**config.mk**
```make
export PLATFORM = ihp-sg13g2
export DESIGN_NAME = rr_arbiter_lock
export DESIGN_NICKNAME = d
export VERILOG_FILES = /design/src/rtl/arb_pkg.sv /design/src/rtl/rr_pick.sv /design/src/rtl/rr_arbiter_lock.sv
export SDC_FILE = /design/constraint.sdc
export NUM_CORES = 1
export LEC_CHECK = 0
export ABC_AREA = 1
export BUFFER_PORTS_ARGS = -buffer_cell sg13g2_buf_2
export CAP_MARGIN = 20
export CORE_AREA = 24 24 87 90
export DETAILED_ROUTE_END_ITERATION = 8
export DIE_AREA = 0 0 111 114
export PLACE_DENSITY = 0.46
export SYNTH_ARGS = -nofsm -noshare
export SYNTH_HDL_FRONTEND = slang
export SYNTH_SLANG_ARGS = --single-unit
```
**constraint.sdc**
```tcl
create_clock -name clk -period 1 [get_ports clk]
set_input_delay 0.1 -clock clk [delete_from_list [all_inputs] [get_ports clk]]
set_output_delay 0.1 -clock clk [all_outputs]
set_load 0.03 [all_outputs]
```
**src/rtl/arb_pkg.sv**
```systemverilog
// -----------------------------------------------------------------------------
// arb_pkg -- shared definitions for the round-robin arbiter family.
//
// Contents:
//   ARB_MAX_N    upper bound on the number of requesters (32)
//   arb_state_e  arbiter FSM states: IDLE (no owner), LOCKED (one owner)
//   onehot2bin   one-hot (up to ARB_MAX_N bits) to binary index
//
// Optional feature macro used by the arbiter top: ARB_BURST_LIMIT_EN
// -----------------------------------------------------------------------------
package arb_pkg;

    localparam int ARB_MAX_N  = 32;
    localparam int ARB_IDX_W  = $clog2(ARB_MAX_N);

    typedef enum logic [0:0] {
        IDLE   = 1'b0,
        LOCKED = 1'b1
    } arb_state_e;

    // OR-reduce the index of every set bit; exact for one-hot or zero input.
    function automatic logic [ARB_IDX_W-1:0] onehot2bin(input logic [ARB_MAX_N-1:0] oh);
        logic [ARB_IDX_W-1:0] idx;
        idx = {ARB_IDX_W{1'b0}};
        for (int i = 0; i < ARB_MAX_N; i++) begin
            idx = idx | (oh[i] ? ARB_IDX_W'(i) : {ARB_IDX_W{1'b0}});
        end
        return idx;
    endfunction

endpackage

```
**src/rtl/rr_pick.sv**
```systemverilog
// -----------------------------------------------------------------------------
// rr_pick -- combinational round-robin pick.
//
// Returns the first set bit of req at or after index ptr+1, wrapping modulo N,
// as a one-hot vector. Uses a masked double-width priority search: the lower
// half holds only requests strictly above ptr, the upper half holds all
// requests, so the lowest set bit of the concatenation is the wrapped winner.
//
// Ports:
//   req   in  N   request vector
//   ptr   in  IW  index of the most recent owner (lowest priority)
//   pick  out N   one-hot winner, zero when req is zero
//   any   out 1   at least one request is present
// -----------------------------------------------------------------------------
module rr_pick
    import arb_pkg::*;
#(
    parameter int N  = 4,
    parameter int IW = (N > 1) ? $clog2(N) : 1
) (
    input  logic [N-1:0]  req,
    input  logic [IW-1:0] ptr,
    output logic [N-1:0]  pick,
    output logic          any
);

    logic [N-1:0]   w_mask;
    logic [2*N-1:0] w_dbl;
    logic [2*N-1:0] w_first;
    logic           w_found;

    // Masked double-width lowest-set-bit search, folded back to N bits.
    always_comb begin
        w_mask  = {N{1'b0}};
        w_first = {(2*N){1'b0}};
        w_found = 1'b0;
        for (int i = 0; i < N; i++) begin
            w_mask[i] = (i > int'(ptr));
        end
        w_dbl = {req, req & w_mask};
        for (int j = 0; j < 2*N; j++) begin
            w_first[j] = w_dbl[j] & ~w_found;
            w_found    = w_found | w_dbl[j];
        end
        pick = w_first[N-1:0] | w_first[2*N-1:N];
        any  = |req;
    end

endmodule

```
**src/rtl/rr_arbiter_lock.sv**
```systemverilog
// -----------------------------------------------------------------------------
// rr_arbiter_lock -- round-robin arbiter with transaction locking.
//
// The grant stays with its owner until a release event (ack & last, the owner
// dropping req, or an optional burst-limit forced release). On release the
// arbiter re-arbitrates in the same cycle, so handover has no idle bubble.
// The pointer holds the last owner, which makes it lowest priority next time.
//
// Optional feature: define ARB_BURST_LIMIT_EN to add a beat counter that
// forces a release after MAX_BURST accepted beats. Without it MAX_BURST has
// no effect.
//
// Ports:
//   clk        in  1   clock, rising edge
//   rst        in  1   synchronous active-high reset
//   req        in  N   per-requester request level
//   ack        in  1   downstream accepted one beat from the owner
//   last       in  1   qualifies ack as the owner's final beat
//   grant      out N   registered one-hot grant, zero when idle
//   grant_idx  out IW  binary owner index, zero when idle
//   grant_vld  out 1   a grant is held
// -----------------------------------------------------------------------------
module rr_arbiter_lock
    import arb_pkg::*;
#(
    parameter int  N         = 4,
    parameter int  MAX_BURST = 16,
    localparam int IW        = (N > 1) ? $clog2(N) : 1
) (
    input  logic          clk,
    input  logic          rst,
    input  logic [N-1:0]  req,
    input  logic          ack,
    input  logic          last,
    output logic [N-1:0]  grant,
    output logic [IW-1:0] grant_idx,
    output logic          grant_vld
);

    arb_state_e    r_state;
    logic [IW-1:0] r_ptr;
    logic [N-1:0]  r_grant;
    logic [IW-1:0] r_grant_idx;
    logic          r_grant_vld;

    arb_state_e    w_nxt_state;
    logic [IW-1:0] w_nxt_ptr;
    logic [N-1:0]  w_nxt_grant;
    logic [N-1:0]  w_pick;
    logic [IW-1:0] w_pick_idx;
    logic          w_any;
    logic          w_owner_req;
    logic          w_force;
    logic          w_release;
    logic          w_arb;

    rr_pick #(
        .N  (N),
        .IW (IW)
    ) u_pick (
        .req  (req),
        .ptr  (r_ptr),
        .pick (w_pick),
        .any  (w_any)
    );

    assign w_pick_idx  = IW'(onehot2bin(ARB_MAX_N'(w_pick)));
    assign w_owner_req = |(req & r_grant);

    // Ack & last and an owner abort in the same cycle collapse into one
    // release, so the pointer advances only once.
    assign w_release = (ack & last) | ~w_owner_req | w_force;

`ifdef ARB_BURST_LIMIT_EN
    localparam int CW = $clog2(MAX_BURST + 1);

    logic [CW-1:0] r_beat_cnt;

    // The ack that completes beat MAX_BURST is itself the forced release.
    assign w_force = (r_state == LOCKED) && ack && (r_beat_cnt == CW'(MAX_BURST - 1));

    // Beat counter: cleared on every arbitration, counts acks while locked.
    always_ff @(posedge clk) begin
        if (rst) begin
            r_beat_cnt <= {CW{1'b0}};
        end else if (w_arb) begin
            r_beat_cnt <= {CW{1'b0}};
        end else if ((r_state == LOCKED) && ack) begin
            r_beat_cnt <= r_beat_cnt + CW'(1);
        end else begin
            r_beat_cnt <= r_beat_cnt;
        end
    end
`else
    // No burst limit: MAX_BURST is referenced only to keep the parameter live.
    assign w_force = (MAX_BURST > 0) ? 1'b0 : 1'b0;
`endif

    // Next-state logic: arbitrate from IDLE, or on a release while LOCKED.
    always_comb begin
        w_nxt_state = r_state;
        w_nxt_ptr   = r_ptr;
        w_nxt_grant = r_grant;
        w_arb       = 1'b0;
        case (r_state)
            IDLE: begin
                if (w_any) begin
                    w_nxt_state = LOCKED;
                    w_nxt_grant = w_pick;
                    w_nxt_ptr   = w_pick_idx;
                    w_arb       = 1'b1;
                end else begin
                    w_nxt_state = IDLE;
                end
            end
            LOCKED: begin
                if (w_release) begin
                    w_arb = 1'b1;
                    if (w_any) begin
                        w_nxt_state = LOCKED;
                        w_nxt_grant = w_pick;
                        w_nxt_ptr   = w_pick_idx;
                    end else begin
                        w_nxt_state = IDLE;
                        w_nxt_grant = {N{1'b0}};
                    end
                end else begin
                    w_nxt_state = LOCKED;
                end
            end
            default: begin
                w_nxt_state = IDLE;
                w_nxt_grant = {N{1'b0}};
                w_nxt_ptr   = IW'(N - 1);
            end
        endcase
    end

    // State, pointer and registered grant outputs.
    always_ff @(posedge clk) begin
        if (rst) begin
            r_state     <= IDLE;
            r_ptr       <= IW'(N - 1);
            r_grant     <= {N{1'b0}};
            r_grant_idx <= {IW{1'b0}};
            r_grant_vld <= 1'b0;
        end else begin
            r_state     <= w_nxt_state;
            r_ptr       <= w_nxt_ptr;
            r_grant     <= w_nxt_grant;
            r_grant_idx <= IW'(onehot2bin(ARB_MAX_N'(w_nxt_grant)));
            r_grant_vld <= |w_nxt_grant;
        end
    end

    assign grant     = r_grant;
    assign grant_idx = r_grant_idx;
    assign grant_vld = r_grant_vld;

endmodule

```
# [After elaboration in Yosys (flattened, before gate mapping)]
# Cells that the tools add are included.
# W data, S select, Z words.
[op_classes] n_addsub=0 mul=0 div=0 n_lt_le_gt_ge=3 eq_ne=1 shift=0 muxes=16 n_bitwise=31 n_reduce_logical=3
[op_table] cell="$mux W2" count=6
[op_table] cell="$mux W4" count=3
[op_table] cell="$reduce_or A4 Y1" count=3
[op_table] cell="$not A1 Y1" count=9
[op_table] cell="$and A1 B1 Y1" count=8
[op_table] cell="$and A4 B4 Y4" count=2
[op_table] cell="$pmux W4 S2" count=1
[op_table] cell="$or A1 B1 Y1" count=7
[op_table] cell="$gt A2 B2 Y1 const A" count=2
[op_table] cell="$mux W1" count=4
[op_table] cell="$or A1 B2 Y2" count=2
[op_table] cell="$or A2 B2 Y2" count=2
[op_table] cell="$or A4 B4 Y4" count=1
[op_table] cell="$pmux W2 S2" count=1
[op_table] cell="$gt A1 B2 Y1 const A" count=1
[op_table] cell="$ne A2 B1 Y1 const B" count=1
[op_table] cell="$pmux W1 S2" count=1
[word_totals] reg_bits=10 latch_bits=0 ramBits=0 mem_bits_ro=0 in_bits=8 output_inout_bits=7 wordCells=59 mem_count=0

# [Longest topological paths before layout]
# Gate-level depths: netlist of the first run.
[logic_depth] ltp_word=17 mapped_depth=11 depth_no_buf=11

# [By module]
# A second synthesis of the first run with hierarchy kept.
[unflattened] hier_cells=83 area_unflattened_um2=1139.4
[by_module_without_submodules] module="rr_arbiter_lock" instances=1 cells_each=62 area_each_um2=961.6 seq_area_each_um2=489.9
[by_module_without_submodules] module="rr_pick" instances=1 cells_each=21 area_each_um2=177.8 seq_area_each_um2=0.0

# [Worst setup path before layout of the first run]
# No wires, ideal clock.
[synth_path] path_kind="reg-to-reg" from="register r_grant[3] (netlist: grant[3])" to="register r_grant_vld (netlist: grant_vld)" setup_ns=0.118 arrival_time_ns=0.832 slack_ns=0.050 stages_incl_launch_ff=11 path_buffers=0 synth_period_minus_slack_ns=0.950 cell_sequence="dfrbpq_1 > nand2_1 > nand2_2 > nor2_2 > nor2b_2 > nor2_2 > nor2b_2 > nor2_1 > nand2_1 > nand2_2 > nand2_2"
[synth_via] elab_chain_cells=7 elab_cells_between_ends=8
[synth_rtl] item="start: declaration" line_no="rr_arbiter_lock.sv:42" source="logic [N-1:0] r_grant;"
[synth_rtl] item="start signal: assignment" line_no="rr_arbiter_lock.sv:144" source="r_grant <= {N{1'b0}};"
[synth_rtl] item="start signal: assignment" line_no="rr_arbiter_lock.sv:150" source="r_grant <= w_nxt_grant;"
[synth_rtl] item="$and A4 B4 Y4" line_no="rr_arbiter_lock.sv:68" source="assign w_owner_req = |(req & r_grant);"
[synth_rtl] item="$reduce_or A4 Y1" line_no="rr_arbiter_lock.sv:68"
[synth_rtl] item="$not A1 Y1" line_no="rr_arbiter_lock.sv:72" source="assign w_release = (ack & last) | ~w_owner_req | w_force;"
[synth_rtl] item="$or A1 B1 Y1" line_no="rr_arbiter_lock.sv:72"
[synth_rtl] item="$mux W4" line_no="rr_arbiter_lock.sv:117" source="if (w_release) begin"
[synth_rtl] item="$pmux W4 S2 (*)" line_no="rr_arbiter_lock.sv:105" source="case (r_state)"
[synth_rtl] item="$reduce_or A4 Y1 (*)" line_no="rr_arbiter_lock.sv:152" source="r_grant_vld <= |w_nxt_grant;"
[synth_rtl] item="end signal: assignment" line_no="rr_arbiter_lock.sv:152"
[synth_rtl] item="end: declaration" line_no="rr_arbiter_lock.sv:44" source="logic r_grant_vld;"
# Mark *: on every way between the ends. The rest lies on a longest branch, timed or not.
# A chain may end at the register's enable or synchronous reset.

# [Final worst setup path of the first run]
[layout_path] from="register r_grant[2] (netlist: grant[2])" to="register r_grant_vld (netlist: grant_vld)"
# Same word-level chain as after synthesis.

==> results of run 1 <==
final timing paths:
check	endpoint	cells after the start	slack, ns	start
worst min-delay path	grant[1]	2	0.09	rst
worst max register to register	grant_vld	10	0.03	grant[2]
worst min register to register	r_ptr[0]	2	0.38	r_ptr[0]
worst max-delay path	grant_vld	10	0.03	grant[2]
metal layers:
layer	up-vias	wire length, um
Metal5	-	0
Metal4	0	26
Metal3	3	953
Metal2	231	1180
Metal1	311	-
timing repair:
item | CTS | global route
endpoints found under the setup margin | 2 | 5
resized for setup | 1 | 15
setup buffers | 0 | 6
pin swaps | 0 | 13
flip-flops by register name, indices dropped and copies added, names as in the netlist:
name / flops
grant: 4
grant_idx: 2
r_ptr: 2
grant_vld: 1
r_state: 1
stage by stage:
stage,area [um2],setup TNS (ns)
floorplan,1140,0
global placement,1300,0
detailed placement,1300,0
CTS,1330,0
global route,1420,-0.0843
finish,1420,0
layout make-up:
cell class | count | area, um2
flip-flops and latches | 10 | 495
inverters | 13 | 79.8
fillers | 278 | 2380
multi-input cells | 54 | 550
clock buffers | 3 | 27.2
tie cells | 10 | 72.6
repair buffers | 24 | 200
worst register-to-register path, delay by kind of cell (launching register included):
family	cells	stage delay [ns]
flip-flops	1	0.20
AND/OR/NAND/NOR	10	0.66
where the power goes:
group / internal, mW / switching, mW
clock network: 0.0597 / 0.0803
registers: 0.604 / 0.0181
logic: 0.102 / 0.149
total: 0.765 / 0.247
synthesized netlist by cell type:
cell and count:
nor2_1 6, nand3b_1 2, nand2_1 14, tiehi 1, nor3_1 2, nand2b_1 1
dfrbpq_1 10, inv_1 11, nor2_2 7, nand2_2 4, o21ai_1 1, and2_1 1
nand3_1 4, inv_4 1, nor2b_2 5, inv_2 1, a21oi_1 7
kinds of logic (layout without fill, tap and decap cells):
logic type	Yosys count	in the layout	synth area share, %
simple gates	46	46	39.7
compound gates	8	8	6.76
flops	10	10	45.6
buf+inv	13	40	7.26
other cells	1	10	0.676
layout by cell type (no fill, tap or decap):
master	netlist	routed
a21oi_1	7	5
a21oi_2	0	2
and2_1	1	1
buf_1	0	10
buf_2	0	17
dfrbpq_1	10	7
dfrbpq_2	0	3
inv_1	11	10
inv_2	1	2
inv_4	1	1
nand2_1	14	6
nand2_2	4	12
nand2b_1	1	1
nand3_1	4	4
nand3b_1	2	2
nor2_1	6	5
nor2_2	7	8
nor2b_2	5	5
nor3_1	2	1
nor3_2	0	1
o21ai_1	1	1
tiehi	1	10
==> flow_summary.toml, run 1 <==
[worst_setup_path]
timing.critical_path.mode_cell = "nand2_2"
cp_max_fo = 5
start_kind = "flip-flop"
arrival_ns = 1.02
slowest_stage = "dfrbpq_2"
setup.worst_path.class = "flip-flop to flip-flop"
path_delay_family = "simple AND/OR/NAND/NOR gates"
required_ns = 1.05
crit_chain = "nand2_2 > nand2_2 > nor2_2 > nor2b_2 > nor2_2 > nor2b_2 > nor2_1 > nand2_2 > nand2_2 > nand2_2"
worst_setup_path_end_kind = "flip-flop"
path_buf_inv = 0
slowest_delay_ns = 0.20

[placed_design]
dp_hpwl_um = 1780
gp_congestion = 0.494
port_buffers = 14
post-place-ws_ns = 0.0177
placed_cells = 105

[global_route]
grt_max_degree = 7
metal4_usage_pct = 0
gr-usage-metal2_pct = 6.67
top_usage_layer = "Metal2"
grt_pass1_wl_um = 3250
grt_overflow = 0
grt_pass1_vias = 560
grt_use_total_pct = 2.47
metal3_usage_pct = 3.61
grt_antenna_before_repair = 0

[synthesis]
ys_types = 17
synth_top_area_cell = "dfrbpq_1"
synth_warnings = 1
seq_area_frac_synth_pct = 45.6
synth_seq_cells = 10
netlist_instances = 78
ys_top_cells_by_area = "dfrbpq_1, nand2_1, nor2_2"
synth_top_area_share_pct = 45.6
syn_area_per_cell_um2 = 13.8
synth_area_um2 = 1070

[timing]
worst_slack_ns = 0.0292
worst_pin_slew_ns = 0.136
fin_hold_ws_ns = 0.0891
slew-limit-headroom_pct = 94.6
maxSlewViolCount = 0
finalSetupViolCount = 0
period_share_pct = 97.1
clock.fmax_mhz = 1030
finalCriticalPeriod_ns = 0.971
rsz0062_at_grt = "true"
hold_viol_final = 0
skew_ns = 0.00232
drv_fanout = 0

[detailed_routing]
routed_wl_um = 2160
dr.pass1.iters = 2
drtAntennaViolNets = 0
num_vias = 545
first_iter_violations = 17
drc = 0
avgRoutedWirePerCell_um = 18.9
vias_per_cell = 4.78

[cts]
cts.htree.levels = 1
clock-sinks = 10
clock_latency_ns = 0.16
ctsRootBufferMaster = "buf_2"
cts_buffer_depth = 2
cts.clk_slew.worst_paths_ns = 0.06
tritoncts = "built"
cts_hold_buf = 0
numCtsBuffers = 3

[floorplan]
taps = 0
start_util_pct = 28.2
coreArea_um2 = 3800
die_w_um = 111
die_y_um = 114
rows = 16
dieArea_um2 = 12700
ios = 15

[final_layout]
syn2layout_area_growth_pct = 32.6
num-nets-final = 124
drive_gt1_share_pct = 44.7
fin_cells = 114
diodes = 0
fin_util_pct = 37.5

[power_and_ir_drop]
total_power_mw = 1.01
powerDensity_nw_per_um2 = 711
worst_ir_drop_vdd_mv = 4.35
p_leak_nw = 149

[flow_run]
drv_cap = 0

[outcome]
status = "finished clean"

[hold_path]
worstHoldPathType = "input port to flip-flop"
(Power assumes the default switching activity.)
==> run 2: changes to the inputs <==
--- a/config.mk
+++ b/config.mk
@@ -12,6 +12,7 @@
 export DETAILED_ROUTE_END_ITERATION = 8
 export DIE_AREA = 0 0 111 114
 export PLACE_DENSITY = 0.46
+export SLEW_MARGIN = 20
 export SYNTH_ARGS = -nofsm -noshare
 export SYNTH_HDL_FRONTEND = slang
 export SYNTH_SLANG_ARGS = --single-unit
==> constraint.sdc (replaced) <==
create_clock -name clk -period 1.2 [get_ports clk]
set_input_delay 0.12 -clock clk [delete_from_list [all_inputs] [get_ports clk]]
set_output_delay 0.12 -clock clk [all_outputs]
set_load 0.03 [all_outputs]
==> flow_summary.toml, run 2 (same netlist as run 1, synthesis figures left out) <==
[outcome]
status = "finished clean"

[timing]
drv_fanout = 0
worst_pin_slew_ns = 0.195
worst_slack_ns = 0.220
period_share_pct = 81.7
fin_setup_tns_ns = 0
finalSetupViolCount = 0
skew_ns = 0.00193
clock.fmax_mhz = 1020
slew-limit-headroom_pct = 92.2
hold_viol_final = 0
maxSlewViolCount = 0
rsz0062_at_grt = "false"
finalCriticalPeriod_ns = 0.980
fin_hold_ws_ns = 0.120

[detailed_routing]
first_iter_violations = 20
avgRoutedWirePerCell_um = 18.2
dr.pass1.iters = 2
drc = 0
drtAntennaViolNets = 0
num_vias = 482
vias_per_cell = 4.63
routed_wl_um = 1900

[power_and_ir_drop]
swShare_pct = 23.1
pwr-share-clk_pct = 14.3
powerDensity_nw_per_um2 = 623
comb_power_share_pct = 21.8
seqPwrFrac_pct = 63.9
p_leak_nw = 160
switchingPower_mw = 0.186
worst_ir_drop_vdd_mv = 9.09
power.internal_mw = 0.619

[cts]
numCtsBuffers = 3
clock-sinks = 10
cts.clk_slew.worst_paths_ns = 0.06
tritoncts = "built"
clock_latency_ns = 0.16
cts_resized = 0
ctsRootBufferMaster = "buf_2"
cts.htree.levels = 1
cts_hold_buf = 0
cts_buffer_depth = 2
cts_setup_buffers = 0

[final_layout]
final_cell_mix = "buf_2, nand2_1, inv_1"
largest_reg_flops = 4
num-nets-final = 114
diodes = 0
syn2layout_area_growth_pct = 20.4
final_common_cell = "buf_2"
fin_cells = 104
drive_gt1_share_pct = 33.7

[placed_design]
port_buffers = 14
dp_hpwl_um = 1640
post-place-ws_ns = 0.231
placed_cells = 101
gp_congestion = 0.488

[global_route]
grt_pass1_vias = 530
grt_pass1_wl_um = 3190
metal3_usage_pct = 3.64
grt_max_degree = 7
top_usage_layer = "Metal2"
grt_overflow = 0
metal4_usage_pct = 0
grt_antenna_before_repair = 0
gr-usage-metal2_pct = 6.44
grt_use_total_pct = 2.42

[worst_setup_path]
start_kind = "flip-flop"
setup.worst_path.class = "flip-flop to flip-flop"
cp_max_fo = 5
worst_setup_path_end_kind = "flip-flop"
arrival_ns = 1.03
required_ns = 1.25

[floorplan]
taps = 0
die_w_um = 111
coreArea_um2 = 3800
ios = 15
rows = 16
die_y_um = 114
start_util_pct = 28.2
dieArea_um2 = 12700

[hold_path]
worstHoldPathType = "input port to flip-flop"

[flow_run]
drv_cap = 0
[run 2: cell count changes in the layout (fill, tap and decap cells not counted), sizes merged]
| cell | previous run | this run |
|---|---|---|
| buf | 27 | 17 |
[run 2: through the flow]
stage / utilization (%) / instance area (um2) / total power, mW
2_1_floorplan: - / 1140 / 0.643
3_3_place_gp: 33.3 / 1270 / 0.704
3_5_place_dp: 33.3 / 1270 / 0.701
4_1_cts: 34.0 / 1290 / 0.817
5_1_grt: 34.0 / 1290 / 0.852
6_report: 34.0 / 1290 / 0.806
[run 2: power groups by stage]
stage | Sequential [mW] | Combinational [mW] | Clock [mW]
after floorplan | 0.548 | 0.0947 | 0
after global placement | 0.524 | 0.181 | 0
after detailed placement | 0.523 | 0.178 | 0
after CTS | 0.516 | 0.179 | 0.122
after global routing | 0.519 | 0.198 | 0.135
final | 0.515 | 0.175 | 0.115
[run 2: layer usage]
metal	routed length [um]	vias up
Metal4	0	0
Metal5	0	-
Metal1	-	291
Metal3	851	0
Metal2	1050	191
[run 2: layout make-up]
type | instances | area (um2)
fill | 264 | 2510
timing repair buffer | 14 | 127
tie | 10 | 72.6
clock buffer | 3 | 27.2
sequential | 10 | 490
multi-input combinational | 54 | 499
inverter | 13 | 78.0
[run 2: final timing paths]
kind | from | to | slack, ns | cells past startpoint
max reg2reg | r_state | grant_vld | 0.22 | 10
min reg2reg | r_ptr[0] | r_ptr[0] | 0.37 | 2
min | rst | grant[0] | 0.12 | 2
max | r_state | grant_vld | 0.22 | 10
[run 2: critical path, cell delays in order, from the launching register on]
cell and delay, ns:
dfrbpq_1 0.20, inv_1 0.04, a21oi_1 0.09, nor2b_2 0.19, inv_2 0.05, nand2_2 0.05
inv_1 0.04, nor2_1 0.06, nand2_1 0.07, nand2_2 0.05, nand2_2 0.04
==> run 3: changes to the inputs <==
--- a/config.mk
+++ b/config.mk
@@ -11,7 +11,7 @@
 export CORE_AREA = 24 24 87 90
 export DETAILED_ROUTE_END_ITERATION = 8
 export DIE_AREA = 0 0 111 114
-export PLACE_DENSITY = 0.46
+export PLACE_DENSITY = 0.48
 export SLEW_MARGIN = 20
 export SYNTH_ARGS = -nofsm -noshare
 export SYNTH_HDL_FRONTEND = slang
==> constraint.sdc (replaced) <==
create_clock -name clk -period 0.9 [get_ports clk]
set_input_delay 0.09 -clock clk [delete_from_list [all_inputs] [get_ports clk]]
set_output_delay 0.09 -clock clk [all_outputs]
set_load 0.03 [all_outputs]
==> flow_summary.toml, run 3 (same netlist as run 1, synthesis figures left out) <==
[hold_path]
min_to = "grant[0]"
min_path_cells = 2
worstHoldStart = "rst"
worstHoldPathType = "input port to flip-flop"

[detailed_routing]
avgRoutedWirePerCell_um = 18.8
drtAntennaViolNets = 0
drc = 0
vias_per_cell = 4.73
num_vias = 587
first_iter_violations = 24
routed_wl_um = 2330
dr.pass1.iters = 4

[power_and_ir_drop]
powerDensity_nw_per_um2 = 770
worst_ir_drop_vdd_mv = 6.40
p_leak_nw = 145
total_power_mw = 1.18

[global_route]
grt_antenna_before_repair = 0
grt_max_degree = 7
grt_use_total_pct = 2.60
grt_overflow = 0
grt_pass1_wl_um = 3480
grt_pass1_vias = 584

[timing]
period_share_pct = 106
clock.fmax_mhz = 1050
hold_viol_final = 0
rsz0062_at_grt = "true"
worst_slack_ns = -0.0507
drv_fanout = 0
slew-limit-headroom_pct = 94.7
maxSlewViolCount = 0
fin_hold_ws_ns = 0.0922
skew_ns = 0.00273
worst_pin_slew_ns = 0.134
fin_setup_tns_ns = -0.145
finalCriticalPeriod_ns = 0.951
finalSetupViolCount = 5

[cts]
numCtsBuffers = 3
cts_buffer_depth = 2
cts_hold_buf = 0
tritoncts = "built"
clock-sinks = 10
ctsRootBufferMaster = "buf_2"
cts.clk_slew.worst_paths_ns = 0.06
cts.htree.levels = 1
clock_latency_ns = 0.16

[final_layout]
postLayoutCellArea_um2 = 1540
largest_reg_flops = 4
syn2layout_area_growth_pct = 43.1
num-nets-final = 133
final_common_cell = "buf_1"
drive_gt1_share_pct = 50.8
fin_cells = 124
fin_util_pct = 40.4
final_cell_mix = "buf_1, buf_2, nand2_2"
diodes = 0

[worst_setup_path]
start_kind = "flip-flop"
worst-r2r-cell-count = 8
setup.worst_path.class = "flip-flop to flip-flop"
slowest_delay_ns = 0.20
arrival_ns = 1.00
rrSetupSlack_ns = -0.05
path_delay_family = "simple AND/OR/NAND/NOR gates"
required_ns = 0.95
slowest_stage = "dfrbpq_2"
cp_max_fo = 5
path_buf_inv = 0
worst_setup_path_end_kind = "flip-flop"
r2r-start = "grant[1]"
timing.rr.end = "grant_idx[1]"
crit_chain = "nand2_2 > nand2_2 > nor2_2 > nor2b_2 > nor2_2 > nor2b_2 > o21ai_1 > nand2_1"
startpoint = "grant[1]"

[flow_run]
drv_cap = 0

[floorplan]
start_util_pct = 28.2
die_w_um = 111
die_y_um = 114
ios = 15
dieArea_um2 = 12700
taps = 0
coreArea_um2 = 3800
rows = 16

[placed_design]
gp_congestion = 0.511
post-place-ws_ns = -0.0447
placed_cells = 114
port_buffers = 14
dp_hpwl_um = 1810
placed_area_um2 = 1380

[outcome]
violations = "setup timing"
status = "finished with violations"
## run 3: worst max path at each step
| stage | to | cells past startpoint |
|---|---|---|
| after floorplan | grant_vld | 10 |
| after global placement | grant_vld | 8 |
| after detailed placement | grant_idx[1] | 9 |
| after CTS | grant_idx[1] | 8 |
| after global routing | grant_idx[1] | 8 |
| final | grant_idx[1] | 8 |
## run 3: layout make-up
cell class              instances  area, um2
clock buffers                   4       34.5
fillers                       266       2270
inverters                      13       83.5
multi-input cells              54        581
flip-flops and latches         10        501
tie cells                      10       72.6
repair buffers                 33        265
## run 3: power breakdown
part | internal, mW | total (mW) | switching, mW
clock | 0.0789 | 0.177 | 0.0979
sequential | 0.674 | 0.692 | 0.0180
combinational | 0.134 | 0.314 | 0.181
total | 0.886 | 1.18 | 0.297
## run 3: timing repair
item | CTS | global route
hold endpoints to repair | 0 | 0
endpoints found under the setup margin | 7 | 9
setup buffers | 4 | 3
pin swaps | 9 | 8
cloned | 0 | 0
gates resized for setup | 11 | 9
## run 3: worst register-to-register path, stage by stage, from the launching register on
cell and delay (ns):
dfrbpq_2 0.20, nand2_2 0.04, nand2_2 0.05, nor2_2 0.06
nor2b_2 0.06, nor2_2 0.14, nor2b_2 0.07, o21ai_1 0.14
nand2_1 0.08
## run 3: metal layers
layer   track usage (%)  vias to the layer above  wire, um
Metal2             6.67                      244      1210
Metal1                -                      329         -
Metal4            0.116                        0        84
Metal3             3.98                       14      1030
Metal5                0                        -         0
